File: config.mk
export PLATFORM = ihp-sg13g2
export DESIGN_NAME = if_fetch_unit
export DESIGN_NICKNAME = d
export VERILOG_FILES = /design/src/rtl/if_fetch_unit_pkg.sv /design/src/rtl/if_fetch_unit_npc_calc.sv /design/src/rtl/if_fetch_unit.sv
export SDC_FILE = /design/constraint.sdc
export NUM_CORES = 1
export LEC_CHECK = 0
export ABC_AREA = 0
export BUFFER_PORTS_ARGS = -buffer_cell sg13g2_buf_4
export CAP_MARGIN = 25
export CORE_ASPECT_RATIO = 0.9
export CORE_MARGIN = 24
export CORE_UTILIZATION = 33
export CTS_CLUSTER_SIZE = 5
export DETAILED_ROUTE_END_ITERATION = 8
export SLEW_MARGIN = 20
export SYNTH_ARGS = -nofsm -noshare
export SYNTH_HDL_FRONTEND = slang
export SYNTH_HIERARCHICAL = 1
export SYNTH_SLANG_ARGS = --single-unit
File: constraint.sdc
create_clock -name clk -period 4.18 [get_ports clk]
set_clock_uncertainty 0.2 [all_clocks]
set_input_delay 0.627 -clock clk [delete_from_list [all_inputs] [get_ports clk]]
set_output_delay 0.627 -clock clk [all_outputs]
set_load 0.005 [all_outputs]
File: src/rtl/if_fetch_unit_pkg.sv
// rtl/if_fetch_unit_pkg.sv - shared NPC codes, fetch FSM encoding and default addresses
//
// Purpose : types and constants shared by the fetch unit, its next-PC
//           calculator and the main controller (same NPC encoding).
// Contents: NPC_* select codes, fetch_state_e, DEFAULT_RESET_PC,
//           DEFAULT_EXC_VECTOR, branch_offset() helper.
package if_fetch_unit_pkg;

    localparam logic [1:0] NPC_PLUS4  = 2'b00;
    localparam logic [1:0] NPC_BRANCH = 2'b01;
    localparam logic [1:0] NPC_JUMP   = 2'b10;
    localparam logic [1:0] NPC_REG    = 2'b11;

    localparam logic [31:0] DEFAULT_RESET_PC   = 32'h0000_3000;
    localparam logic [31:0] DEFAULT_EXC_VECTOR = 32'h0000_4180;

    typedef enum logic [1:0] {
        S_REQ  = 2'd0,
        S_WAIT = 2'd1,
        S_HOLD = 2'd2
    } fetch_state_e;

    // Word offset of a branch: sign-extend imm16 and scale to bytes.
    function automatic logic [31:0] branch_offset(input logic [15:0] imm16);
        return {{14{imm16[15]}}, imm16, 2'b00};
    endfunction

endpackage

File: src/rtl/if_fetch_unit_npc_calc.sv
// rtl/if_fetch_unit_npc_calc.sv - combinational next-PC calculator
//
// Purpose : selects the next PC from the controller's npc_op.
// Ports   : pc_i      current PC
//           npc_op_i  PLUS4 / BRANCH / JUMP / REG select
//           imm16_i   branch offset (instr[15:0])
//           imm26_i   jump index (instr[25:0])
//           rs_data_i register target for jr/jalr
//           npc_o     next PC, unaligned values passed through unchanged
module npc_calc
    import if_fetch_unit_pkg::*;
(
    input  logic [31:0] pc_i,
    input  logic [1:0]  npc_op_i,
    input  logic [15:0] imm16_i,
    input  logic [25:0] imm26_i,
    input  logic [31:0] rs_data_i,
    output logic [31:0] npc_o
);

    logic [31:0] pc_plus4;

    // All arithmetic wraps modulo 2^32.
    assign pc_plus4 = pc_i + 32'd4;

    always_comb begin
        npc_o = pc_plus4;
        unique case (npc_op_i)
            NPC_PLUS4:  npc_o = pc_plus4;
            NPC_BRANCH: npc_o = pc_plus4 + branch_offset(imm16_i);
            NPC_JUMP:   npc_o = {pc_plus4[31:28], imm26_i, 2'b00};
            NPC_REG:    npc_o = rs_data_i;
            default:    npc_o = pc_plus4;
        endcase
    end

endmodule

File: src/rtl/if_fetch_unit.sv
// rtl/if_fetch_unit.sv - instruction fetch stage with PC, next-PC select and IM handshake
//
// Purpose : owns the architectural PC, fetches from a variable-latency
//           instruction memory (req/ready, then rvalid) and holds the word
//           for decode until commit.
// Ports   : clk, rst (sync, active high)
//           npc_op, imm16, imm26, rs_data, commit  - from the controller
//           im_req, im_addr / im_ready, im_rvalid, im_rdata - instruction memory
//           instr, instr_valid, pc, pc_plus4       - to decode / write-back
//           fetch_exc                              - only with IF_ALIGN_CHK_EN
// Option  : IF_ALIGN_CHK_EN - misaligned next PC redirects to EXC_VECTOR and
//           pulses fetch_exc; otherwise npc[1:0] is cleared before loading.
module if_fetch_unit
    import if_fetch_unit_pkg::*;
#(
    parameter logic [31:0] RESET_PC   = DEFAULT_RESET_PC,
    parameter logic [31:0] EXC_VECTOR = DEFAULT_EXC_VECTOR
) (
    input  logic        clk,
    input  logic        rst,
    input  logic [1:0]  npc_op,
    input  logic [15:0] imm16,
    input  logic [25:0] imm26,
    input  logic [31:0] rs_data,
    input  logic        commit,
    output logic        im_req,
    output logic [31:0] im_addr,
    input  logic        im_ready,
    input  logic        im_rvalid,
    input  logic [31:0] im_rdata,
    output logic [31:0] instr,
    output logic        instr_valid,
    output logic [31:0] pc,
`ifdef IF_ALIGN_CHK_EN
    output logic        fetch_exc,
`endif
    output logic [31:0] pc_plus4
);

    fetch_state_e state_q, state_d;
    logic [31:0]  pc_q, pc_d;
    logic [31:0]  instr_q, instr_d;
    logic         instr_valid_q, instr_valid_d;
    logic [31:0]  npc;
    logic [31:0]  npc_load;

    npc_calc u_npc_calc (
        .pc_i      (pc_q),
        .npc_op_i  (npc_op),
        .imm16_i   (imm16),
        .imm26_i   (imm26),
        .rs_data_i (rs_data),
        .npc_o     (npc)
    );

`ifdef IF_ALIGN_CHK_EN
    logic fetch_exc_q, fetch_exc_d;
    logic npc_misaligned;

    assign npc_misaligned = |npc[1:0];
    assign npc_load       = npc_misaligned ? EXC_VECTOR : npc;
    assign fetch_exc      = fetch_exc_q;
`else
    logic unused_exc_vector;

    // Without the alignment check a bad target is silently word-aligned.
    assign npc_load          = npc & ~32'd3;
    assign unused_exc_vector = ^EXC_VECTOR;
`endif

    always_comb begin
        state_d       = state_q;
        pc_d          = pc_q;
        instr_d       = instr_q;
        instr_valid_d = instr_valid_q;
        im_req        = 1'b0;
`ifdef IF_ALIGN_CHK_EN
        fetch_exc_d   = 1'b0;
`endif
        unique case (state_q)
            S_REQ: begin
                // pc does not move here, so im_addr stays stable while stalled.
                im_req = 1'b1;
                if (im_ready) begin
                    state_d = S_WAIT;
                end
            end
            S_WAIT: begin
                if (im_rvalid) begin
                    instr_d       = im_rdata;
                    instr_valid_d = 1'b1;
                    state_d       = S_HOLD;
                end
            end
            S_HOLD: begin
                if (commit) begin
                    pc_d          = npc_load;
                    instr_valid_d = 1'b0;
                    state_d       = S_REQ;
`ifdef IF_ALIGN_CHK_EN
                    fetch_exc_d   = npc_misaligned;
`endif
                end
            end
            default: begin
                state_d = S_REQ;
            end
        endcase
    end

    always_ff @(posedge clk) begin
        if (rst) begin
            state_q       <= S_REQ;
            pc_q          <= RESET_PC;
            instr_q       <= '0;
            instr_valid_q <= 1'b0;
`ifdef IF_ALIGN_CHK_EN
            fetch_exc_q   <= 1'b0;
`endif
        end else begin
            state_q       <= state_d;
            pc_q          <= pc_d;
            instr_q       <= instr_d;
            instr_valid_q <= instr_valid_d;
`ifdef IF_ALIGN_CHK_EN
            fetch_exc_q   <= fetch_exc_d;
`endif
        end
    end

    assign im_addr     = pc_q;
    assign instr       = instr_q;
    assign instr_valid = instr_valid_q;
    assign pc          = pc_q;
    assign pc_plus4    = pc_q + 32'd4;

endmodule

Word-level counts from Yosys, hierarchy flattened
Index checks and enable logic that the tools add are counted.
W data, S select, Z words.
{"block": "op_classes", "muxes": 9, "addsub": 2, "n_reduce_logical": 7, "n_eq_ne": 8}
{"op": "$pmux W32 S4", "n": 1}
{"op": "$add A32 B3 Y32 const B", "n": 1}
{"op": "$add A32 B32 Y32", "n": 1}
{"op": "$eq A2 B2 Y1 const B", "n": 3}
{"op": "$mux W2", "n": 3}
{"op": "$ne A2 B2 Y1 const B", "n": 3}
{"op": "$pmux W2 S3", "n": 1}
{"op": "$reduce_and A3 Y1", "n": 2}
{"op": "$eq A2 B1 Y1 const B", "n": 2}
{"op": "$logic_not A2 Y1", "n": 2}
{"op": "$reduce_and A2 Y1", "n": 2}
{"op": "$mux W1", "n": 3}
{"op": "$pmux W1 S2", "n": 1}
{"op": "$reduce_bool A2 Y1", "n": 1}
{"block": "word_totals", "input_bits": 113, "ff_bits": 65, "out_inout_bits": 130, "word_cells": 30}

Depth between registers and ports, before layout
Gate-level depths: netlist of run 1.
{"block": "logic_depth", "word_depth": 3, "mapped_depth": 16, "mapped_depth_nobuf": 12}

By module
Netlist of run 1, hierarchy kept.
{"mod": "npc_calc", "area_each_um2": 6623.1, "seq_area_each_um2": 0.0, "cells_per_inst": 632, "instances": 1}
{"mod": "if_fetch_unit", "area_each_um2": 6123.6, "seq_area_each_um2": 3184.3, "cells_per_inst": 398, "instances": 1}

Worst setup path before layout of run 1
Ideal clock, no wire load.
{"block": "synth_timing", "path_kind": "input to register", "from": "input imm16[6]", "to": "register pc_q[20], in the netlist im_addr[20]", "stages": 15, "required_ps": 3854, "setup_ps": 126, "path_buffers": 3, "arrival_time_ps": 2336, "path_slack_ps": 1518, "cell_sequence": "buf_1 xor2_1 and2_1 a221oi_1 nor2b_1 or4_1 buf_4 nor3_1 or4_1 buf_8 a22oi_1 mux2_1 nor3_1 nand2_1 a21oi_1"}
{"block": "synth_between", "elab_chain_cells": 2}
{"item": "start: declaration", "line_no": "if_fetch_unit.sv:22", "source": "input logic [15:0] imm16,"}
{"item": "$add A32 B32 Y32", "line_no": "if_fetch_unit_npc_calc.sv:30", "source": "NPC_BRANCH: npc_o = pc_plus4 + branch_offset(imm16_i);"}
{"item": "$pmux W32 S4", "line_no": "if_fetch_unit_npc_calc.sv:28", "source": "unique case (npc_op_i)"}
{"item": "named net npc[20]", "line_no": "if_fetch_unit.sv:44", "source": "logic [31:0] npc;"}
{"item": "end signal: assignment", "line_no": "if_fetch_unit.sv:122", "source": "pc_q <= pc_d;"}
{"item": "end: declaration", "line_no": "if_fetch_unit.sv:41", "source": "logic [31:0] pc_q, pc_d;"}
The timed path passes the listed nets, and every way through them passes these cells.
A chain may end at the register's enable or synchronous reset.

Worst setup path after layout of run 1
{"block": "layout_timing", "from": "register pc_q[5], in the netlist im_addr[5]", "to": "register pc_q[30], in the netlist im_addr[30]"}
{"block": "layout_between", "elab_chain_cells": 3}
{"item": "$add A32 B3 Y32 *", "line_no": "if_fetch_unit_npc_calc.sv:24", "source": "assign pc_plus4 = pc_i + 32'd4;"}
{"item": "$add A32 B32 Y32", "line_no": "if_fetch_unit_npc_calc.sv:30"}
{"item": "$pmux W32 S4 *", "line_no": "if_fetch_unit_npc_calc.sv:28"}
{"item": "named net npc[30]", "line_no": "if_fetch_unit.sv:44"}
Mark *: on every way through the listed nets, which the timed path passes. The rest lies on a longest branch.

==> results of run 1 <==
==> per-layer routing <==
layer   wire (um)  vias to the layer above  track usage  share of wire
Metal3      17600                      167        0.142           0.46
Metal5         30                        -            0        0.00079
Metal4        737                        4            0          0.019
Metal1          -                     4101            -              -
Metal2      19700                     3611        0.200           0.52
==> worst max-delay path by stage <==
| stage | slack, ns | endpoint | startpoint | depth (start not counted) |
|---|---|---|---|---|
| final | 0.88 | im_addr[30] | im_addr[5] | 13 |
| after global routing | 0.56 | im_addr[30] | im_addr[5] | 13 |
| after CTS | 0.88 | im_addr[30] | im_addr[5] | 13 |
| after detailed placement | 0.89 | im_addr[30] | im_addr[5] | 13 |
| after global placement | 0.93 | im_addr[30] | im_addr[5] | 12 |
| after floorplan | 1.52 | im_addr[20] | imm16[6] | 15 |
==> state kept, by name, summed over array words and instances, names as in the netlist <==
signal       flops
im_addr         30
instr           32
instr_valid      1
state_q          2
==> cell type report <==
cell class / count / area share
multi-input combinational: 809 / 0.481
timing repair buffer: 328 / 0.240
sequential: 65 / 0.187
clock buffer: 17 / 0.0441
tie: 71 / 0.0303
inverter: 39 / 0.0126
clock inverter: 15 / 0.00480
==> worst max-delay path, delay by kind of cell (launching register included) <==
family | cells | cell delay (ns)
AOI/OAI and AO/OA | 2 | 0.19
xor gates and xnor gates | 2 | 0.55
and+or+nand+nor | 8 | 1.80
DFF | 1 | 0.24
buffers and inverters | 1 | 0.18
==> stage by stage <==
| step | hold WS, ns | setup WS (ns) |
|---|---|---|
| 2_1_floorplan | 0.0697 | 1.52 |
| 3_3_place_gp | 0.0802 | 0.931 |
| 3_5_place_dp | 0.0893 | 0.894 |
| 4_1_cts | 0.100 | 0.882 |
| 5_1_grt | 0.106 | 0.557 |
| 6_report | 0.0928 | 0.881 |
==> cells in the final DEF (no fill, tap or decap), types with 15 or more instances in the layout <==
cell type	count
sg13g2_nor3_1	29
sg13g2_a21o_1	20
sg13g2_a22oi_1	31
sg13g2_buf_1	94
sg13g2_a21oi_1	114
sg13g2_nand3_1	38
sg13g2_nand4_1	26
sg13g2_inv_1	53
sg13g2_nor2_1	61
sg13g2_dfrbpq_1	65
sg13g2_nand2_1	199
sg13g2_mux2_1	15
sg13g2_xnor2_1	57
sg13g2_tiehi	65
sg13g2_and2_1	32
sg13g2_buf_4	234
sg13g2_o21ai_1	42
sg13g2_xor2_1	25
sg13g2_buf_16	16
==> report_power, final <==
part / total [uW] / internal, uW / switching, uW
clock network: 836 / 583 / 251
logic: 272 / 137 / 135
registers: 867 / 860 / 7.39
==> flow_metrics.env, run 1 <==
export IMPL_status="finished with violations"
export IMPL_failing_checks="fanout limit"
export IMPL_postPlaceCellArea_sq_mm=0.0162
export IMPL_cpPeakStageDelay_ns=0.53
export IMPL_initial_antenna_violation_count=0
export IMPL_min_delay_start="state_q[1]"
export IMPL_cpMaxStageDelayCell="sg13g2_nand4_1"
export IMPL_cts_resized_gates=0
export IMPL_multi_input_comb_area_sq_mm=0.00819
export IMPL_power_total_uw=1980
export IMPL_areaGrowthSynthToFinish_pct=33.8
export IMPL_timing_worst_setup_path_type="reg2reg"
export IMPL_fin_setup_tns_ns=0
export IMPL_cts_buffers_inserted=17
export IMPL_ioPinCount=243
export IMPL_die_x_um=255
export IMPL_overall_die_area_sq_mm=0.0597
export IMPL_vias_per_cell=5.87
export IMPL_hold_viol_final=0
export IMPL_setup_viol_count_final=0
export IMPL_timing_max_cap_violations=0
export IMPL_initial_utilization=0.339
export IMPL_routed_wirelength_um=38100
export IMPL_worst_r2r_path_depth=13
export IMPL_syn_instance_count=1026
export IMPL_cts_hold_buffers=0
export IMPL_rrSetupSlack_ns=0.88
export IMPL_drc_errors=0
export IMPL_critical_path_endpoint_type="register"
export IMPL_grt_overflow_total=0
export IMPL_initialDrtViolationCount=432
export IMPL_number_of_nets_in_the_final_layout=1444
export IMPL_postCtsSetupBuffers=0
export IMPL_layout_cells_non_filler=1344
export IMPL_total_number_of_vias=7883
export IMPL_cts_htree_levels=4
export IMPL_placement_rows=48
export IMPL_antenna_diode_count=0
export IMPL_worst_r2r_startpoint="im_addr[5]"
export IMPL_holdCritPathClass="reg2reg"
export IMPL_critical_path_cell_chain="nand4_1 > nor3_2 > xnor2_1 > xnor2_1 > nand4_1 > a22oi_1 > or4_1 > buf_1 > nand4_1 > and3_1 > nor4_2 > nand2_1 > a21oi_1"
export IMPL_detailedPlacementHpwl_um=32300
export IMPL_insertion_delay_ns=0.30
export IMPL_num_fill_cells=2362
export IMPL_crit_share_post_route=0.789
export IMPL_first_global_vias=7979
export IMPL_critical_path_max_fanout=8
export IMPL_synth_area_per_cell_sq_um=12.4
export IMPL_cts_sink_count=65
export IMPL_ant_nets=0
export IMPL_clk_pin_slew_ns=0.03
export IMPL_die_y_um=234
export IMPL_ys_warn_count=4
export IMPL_hold_end="state_q[0]"
export IMPL_routabilityCongestion=0.578
export IMPL_required_ns=4.15
export IMPL_final_util=0.453
export IMPL_min_delay_path_depth=1
export IMPL_crit_arrival_ns=3.27
export IMPL_p_per_area_mw_per_mm2=116
export IMPL_grt_max_degree=17
export IMPL_worst_slew_margin_rel=0.762
export IMPL_globalRouteTotalUtil=0.0839
export IMPL_critical_path_startpoint_type="register"
export IMPL_portBuffers=234
export IMPL_area_used_by_sequential_logic_in_the_layout_sq_mm=0.00318
export IMPL_timing_fmax_mhz=303
export IMPL_setup_repair_after_global_routing_missed_its_margin="no"
export IMPL_core_area_sq_mm=0.0375
export IMPL_leakage_uw=1.38
export IMPL_first_pass_detailed_route_iteration_total=5
export IMPL_netlist_area_sq_mm=0.0127
export IMPL_post_route_cells_drive_above_1_share=0.204
export IMPL_tritoncts="built"
export IMPL_worst_ir_drop_vdd_v=0.00346
export IMPL_worst_slew_pin_transition_ns=0.598
export IMPL_root_buffer="sg13g2_buf_8"
export IMPL_tapcell_inserted=0
export IMPL_avgRoutedWirePerCell_um=28.3
export IMPL_timing_critical_path_mode_cell="sg13g2_nand4_1"
export IMPL_worst_r2r_endpoint="im_addr[30]"
export IMPL_period_needed_ns=3.30
export IMPL_drv_fanout=1
export IMPL_slew_violations=0
export IMPL_ctsLongestPathBuffers=2
export IMPL_grt_pass1_wl_um=56900
export IMPL_final_std_cell_area_no_fill_sq_mm=0.0170
export IMPL_dp_cells=1312
Power figures use the tool's default switching activity.
==> run 2: changes to the inputs <==
==> constraint.sdc (replaced) <==
create_clock -name clk -period 2.7 [get_ports clk]
set_clock_uncertainty 0.2 [all_clocks]
set_input_delay 0.405 -clock clk [delete_from_list [all_inputs] [get_ports clk]]
set_output_delay 0.405 -clock clk [all_outputs]
set_load 0.005 [all_outputs]
==> flow_metrics.env, run 2 (synthesis results as in run 1) <==
export IMPL_largest_register_ffs=32
export IMPL_rrSetupSlack_ns=0.1
export IMPL_grt_max_degree=17
export IMPL_root_buffer="sg13g2_buf_8"
export IMPL_overall_die_area_sq_mm=0.0597
export IMPL_number_of_nets_in_the_final_layout=1512
export IMPL_final_std_cell_area_no_fill_sq_mm=0.0176
export IMPL_power_share_combinational=0.140
export IMPL_num_fill_cells=2375
export IMPL_worst_r2r_path_depth=15
export IMPL_first_pass_detailed_route_iteration_total=4
export IMPL_p_int_uw=2450
export IMPL_first_global_vias=8066
export IMPL_critical_path_cell_chain="nand4_1 > buf_4 > nor4_2 > buf_2 > and3_1 > o21ai_1 > a21oi_1 > a22oi_1 > or4_1 > buf_1 > a22oi_1 > o21ai_1 > a221oi_1 > nand2_1 > a21oi_1"
export IMPL_tapcell_inserted=0
export IMPL_avgRoutedWirePerCell_um=27.4
export IMPL_worst_ir_drop_vdd_v=0.00436
export IMPL_tritoncts="built"
export IMPL_postPlaceCellArea_sq_mm=0.0165
export IMPL_period_needed_ns=2.60
export IMPL_ant_nets=0
export IMPL_use_metal3=0.139
export IMPL_hold_viol_final=0
export IMPL_share_seq_of_total_power=0.439
export IMPL_initialDrtViolationCount=496
export IMPL_vias_per_cell=5.77
export IMPL_placement_rows=48
export IMPL_critical_path_startpoint_type="register"
export IMPL_routed_wirelength_um=38800
export IMPL_leakage_uw=1.35
export IMPL_status="finished with violations"
export IMPL_drv_fanout=1
export IMPL_critical_path_endpoint_type="register"
export IMPL_layout_common_cells="237 x sg13g2_buf_4, 199 x sg13g2_nand2_1, 147 x sg13g2_buf_1"
export IMPL_p_per_area_mw_per_mm2=174
export IMPL_antenna_diode_count=0
export IMPL_die_x_um=255
export IMPL_die_y_um=234
export IMPL_insertion_delay_ns=0.31
export IMPL_timing_worst_setup_path_type="reg2reg"
export IMPL_timing_fmax_mhz=384
export IMPL_dp_slack_ns=0.0280
export IMPL_ioPinCount=243
export IMPL_global_route_peak_usage_layer="Metal2"
export IMPL_grt_pass1_wl_um=57300
export IMPL_setup_viol_count_final=0
export IMPL_cpMaxStageDelayCell="sg13g2_or4_1"
export IMPL_core_area_sq_mm=0.0375
export IMPL_total_switching_power_uw=605
export IMPL_setup_repair_after_global_routing_missed_its_margin="yes"
export IMPL_failing_checks="fanout limit"
export IMPL_finalWorstSetupSlack_ns=0.0971
export IMPL_initial_antenna_violation_count=0
export IMPL_holdCritPathClass="in2reg"
export IMPL_cts_sink_count=65
export IMPL_crit_share_post_route=0.964
export IMPL_drc_errors=0
export IMPL_total_number_of_vias=8152
export IMPL_initial_utilization=0.339
export IMPL_clock_power_share=0.421
export IMPL_layout_commonest_cell="sg13g2_buf_4"
export IMPL_metal4_usage=0.00197
export IMPL_cpPeakStageDelay_ns=0.31
export IMPL_final_util=0.468
export IMPL_portBuffers=234
export IMPL_worst_slew_pin_transition_ns=0.325
export IMPL_grt_overflow_total=0
export IMPL_clk_pin_slew_ns=0.03
export IMPL_areaGrowthSynthToFinish_pct=38.2
export IMPL_worst_slew_margin_rel=0.870
export IMPL_slew_violations=0
export IMPL_critical_path_max_fanout=8
export IMPL_grt_use_metal2=0.203
export IMPL_detailedPlacementHpwl_um=33000
export IMPL_cts_buffers_inserted=17
export IMPL_crit_arrival_ns=2.59
export IMPL_required_ns=2.68
export IMPL_routabilityCongestion=0.574
export IMPL_globalRouteTotalUtil=0.0844
export IMPL_power_switching_fraction=0.198
export IMPL_timing_max_cap_violations=0
export IMPL_min_delay_path_depth=3
export IMPL_post_route_cells_drive_above_1_share=0.207
export IMPL_ctsLongestPathBuffers=2
export IMPL_cts_htree_levels=4
[run 2: through the flow]
step	hold WS [ns]	power [uW]	setup TNS (ns)	std cells
final	0.0702	3060	0	1412
after global routing	0.0192	3190	-0.0910	1412
after CTS	0.0417	3090	0	1390
after detailed placement	0.0942	1780	0	1358
after global placement	0.0888	1770	0	1358
after floorplan	0.0697	1580	0	1095
[run 2: timing repair]
action,4_1_cts,5_1_grt
setup buffers,0,22
hold buffers,0,0
resized for setup,0,8
setup endpoints to repair,0,17
[run 2: per-layer routing]
layer / wire length, um / share of wire / up-vias
Metal4: 1260 / 0.032 / 0
Metal5: 0 / 0 / -
Metal1: - / - / 4240
Metal3: 17600 / 0.45 / 209
Metal2: 19900 / 0.51 / 3703
[run 2: worst paths after layout]
check,start,endpoint
worst min register to register,instr[28],instr[28]
worst min-delay path,im_rdata[23],instr[23]
worst max register to register,im_addr[4],im_addr[19]
worst max-delay path,im_addr[4],im_addr[19]
[run 2: critical path, delay by kind of cell (launching register included)]
family,cells,cell delay (ns)
AOI/OAI and AO/OA,7,0.89
and+or+nand+nor,5,0.80
buffers and inverters,3,0.38
DFF,1,0.22
[run 2: final cells by class]
class                      count  area [sq um]  share of cell area
multi-input combinational    809          8210               0.467
sequential                    65          3180               0.181
tie                           71           515              0.0293
clock inverter                15          81.6             0.00465
inverter                      39           214              0.0122
timing repair buffer         396          4620               0.263
clock buffer                  17           749              0.0426
[run 2: power groups by stage]
stage	combinational (uW)	clock (uW)	sequential (uW)
finish	429	1290	1340
global placement	419	0	1350
CTS	425	1320	1340
global route	472	1370	1340
detailed placement	423	0	1350
floorplan	226	0	1350
==> run 3: changes to the inputs <==
--- a/config.mk
+++ b/config.mk
@@ -10,9 +10,10 @@
 export CAP_MARGIN = 25
 export CORE_ASPECT_RATIO = 0.9
 export CORE_MARGIN = 24
-export CORE_UTILIZATION = 33
+export CORE_UTILIZATION = 50
 export CTS_CLUSTER_SIZE = 5
 export DETAILED_ROUTE_END_ITERATION = 8
+export PLACE_DENSITY = 0.8
 export SLEW_MARGIN = 20
 export SYNTH_ARGS = -nofsm -noshare
 export SYNTH_HDL_FRONTEND = slang
==> flow_metrics.env, run 3 (synthesis results as in run 1) <==
export IMPL_insertion_delay_ns=0.30
export IMPL_holdCritPathClass="in2reg"
export IMPL_tapcell_inserted=0
export IMPL_post_route_cells_drive_above_1_share=0.226
export IMPL_postPlaceCellArea_sq_mm=0.0165
export IMPL_timing_worst_setup_path_type="reg2reg"
export IMPL_setup_viol_count_final=0
export IMPL_die_x_um=216
export IMPL_initialDrtViolationCount=681
export IMPL_detail_route_wirelength_metal2_um=19300
export IMPL_slew_violations=0
export IMPL_dr_max_layer_used="Metal5"
export IMPL_cts_buffers_inserted=17
export IMPL_initial_utilization=0.513
export IMPL_grt_pass1_wl_um=56300
export IMPL_globalRouteTotalUtil=0.112
export IMPL_grt_overflow_total=0
export IMPL_timing_fmax_mhz=381
export IMPL_rrSetupSlack_ns=0.07
export IMPL_setup_repair_after_global_routing_missed_its_margin="yes"
export IMPL_required_ns=2.67
export IMPL_clk_pin_slew_ns=0.03
export IMPL_period_needed_ns=2.63
export IMPL_crit_share_post_route=0.973
export IMPL_status="finished with violations"
export IMPL_drv_fanout=1
export IMPL_number_of_nets_in_the_final_layout=1512
export IMPL_root_buffer="sg13g2_buf_8"
export IMPL_total_number_of_vias=8409
export IMPL_largest_register_ffs=32
export IMPL_die_y_um=199
export IMPL_first_pass_detailed_route_iteration_total=5
export IMPL_initial_antenna_violation_count=0
export IMPL_grt_max_degree=17
export IMPL_avgRoutedWirePerCell_um=26.6
export IMPL_routabilityCongestion=0.579
export IMPL_areaGrowthSynthToFinish_pct=39.3
export IMPL_p_per_area_mw_per_mm2=173
export IMPL_drc_errors=0
export IMPL_critical_path_max_fanout=5
export IMPL_cts_sink_count=65
export IMPL_ioPinCount=243
export IMPL_num_fill_cells=1254
export IMPL_routed_wirelength_um=37600
export IMPL_worst_ir_drop_vdd_v=0.00970
export IMPL_leakage_uw=0.567
export IMPL_power_total_uw=3060
export IMPL_worst_slew_margin_rel=0.847
export IMPL_final_std_cell_area_no_fill_sq_mm=0.0177
export IMPL_worst_slew_pin_transition_ns=0.385
export IMPL_antenna_diode_count=0
export IMPL_ant_nets=0
export IMPL_crit_arrival_ns=2.60
export IMPL_vias_per_cell=5.96
export IMPL_failing_checks="fanout limit"
export IMPL_tritoncts="built"
export IMPL_overall_die_area_sq_mm=0.0431
export IMPL_wl_metal4_um=2030
export IMPL_critical_path_endpoint_type="register"
export IMPL_cts_htree_levels=4
export IMPL_timing_max_cap_violations=0
export IMPL_detailedPlacementHpwl_um=31000
export IMPL_critical_path_startpoint_type="register"
export IMPL_ctsLongestPathBuffers=2
export IMPL_hold_viol_final=0
export IMPL_first_global_vias=8217
export IMPL_routed_wl_metal3_um=16200
export IMPL_layout_common_cells="240 x sg13g2_buf_4, 198 x sg13g2_nand2_1, 139 x sg13g2_buf_1"
export IMPL_cts_hold_buffers=0
export IMPL_layout_commonest_cell="sg13g2_buf_4"
export IMPL_placement_rows=39
export IMPL_portBuffers=234
export IMPL_core_area_sq_mm=0.0248
## run 3: path summary, 6_finish.rpt
| check | start | to | cells past startpoint |
|---|---|---|---|
| setup / recovery | im_addr[5] | im_addr[30] | 16 |
| hold / removal | rst | instr[5] | 2 |
| setup reg to reg | im_addr[5] | im_addr[30] | 16 |
| hold reg to reg | instr[8] | instr[8] | 2 |
## run 3: cell type report
cell class | instances | area [sq um] | share of cell area
flip-flops and latches | 65 | 3190 | 0.180
repair buffers | 396 | 4650 | 0.262
inverters | 39 | 214 | 0.0121
tie cells | 71 | 515 | 0.0291
multi-input cells | 809 | 8320 | 0.469
clock buffers | 17 | 749 | 0.0423
clock inverters | 15 | 81.6 | 0.00461
## run 3: repair_timing
| action | 4_1_cts | 5_1_grt |
|---|---|---|
| gates resized for setup | 0 | 35 |
| pin swaps | 1 | 27 |
| setup buffers | 0 | 28 |
| setup endpoints to repair | 1 | 21 |
| cloned | 0 | 0 |
## run 3: stage by stage
stage	TNS (ns)	hold slack, ns	setup WS, ns	instances	util
floorplan	0	0.0697	0.141	1095	-
global placement	0	0.0875	0.0585	1353	0.666
detailed placement	-0.00128	0.0893	-0.00128	1353	0.666
CTS	0	0.0206	0.000162	1385	0.699
global route	-0.275	0.0104	-0.0659	1412	0.715
finish	0	0.0416	0.0726	1412	0.715
## run 3: where the power goes
group / internal [uW] / switching [uW] / total, uW
sequential: 1330 / 11.5 / 1340
combinational: 221 / 214 / 435
clock: 902 / 380 / 1280
total: 2450 / 605 / 3060
## run 3: critical path, stage by stage (launching register included)
cell and delay [ns]:
sg13g2_dfrbpq_2 0.20, sg13g2_nand4_1 0.20, sg13g2_buf_2 0.15, sg13g2_buf_2 0.09
sg13g2_or3_2 0.17, sg13g2_and2_2 0.09, sg13g2_and2_1 0.09, sg13g2_or4_1 0.31
sg13g2_buf_2 0.13, sg13g2_nor3_2 0.12, sg13g2_nor4_2 0.08, sg13g2_buf_2 0.10
sg13g2_o21ai_1 0.15, sg13g2_a21oi_1 0.12, sg13g2_nor4_2 0.15, sg13g2_nand2_1 0.08
sg13g2_a21oi_2 0.07
## run 3: per-layer routing
layer   vias up  track usage
Metal5        -            0
Metal4       10     0.000827
Metal3      351        0.175
Metal2     3811        0.287
Metal1     4237            -
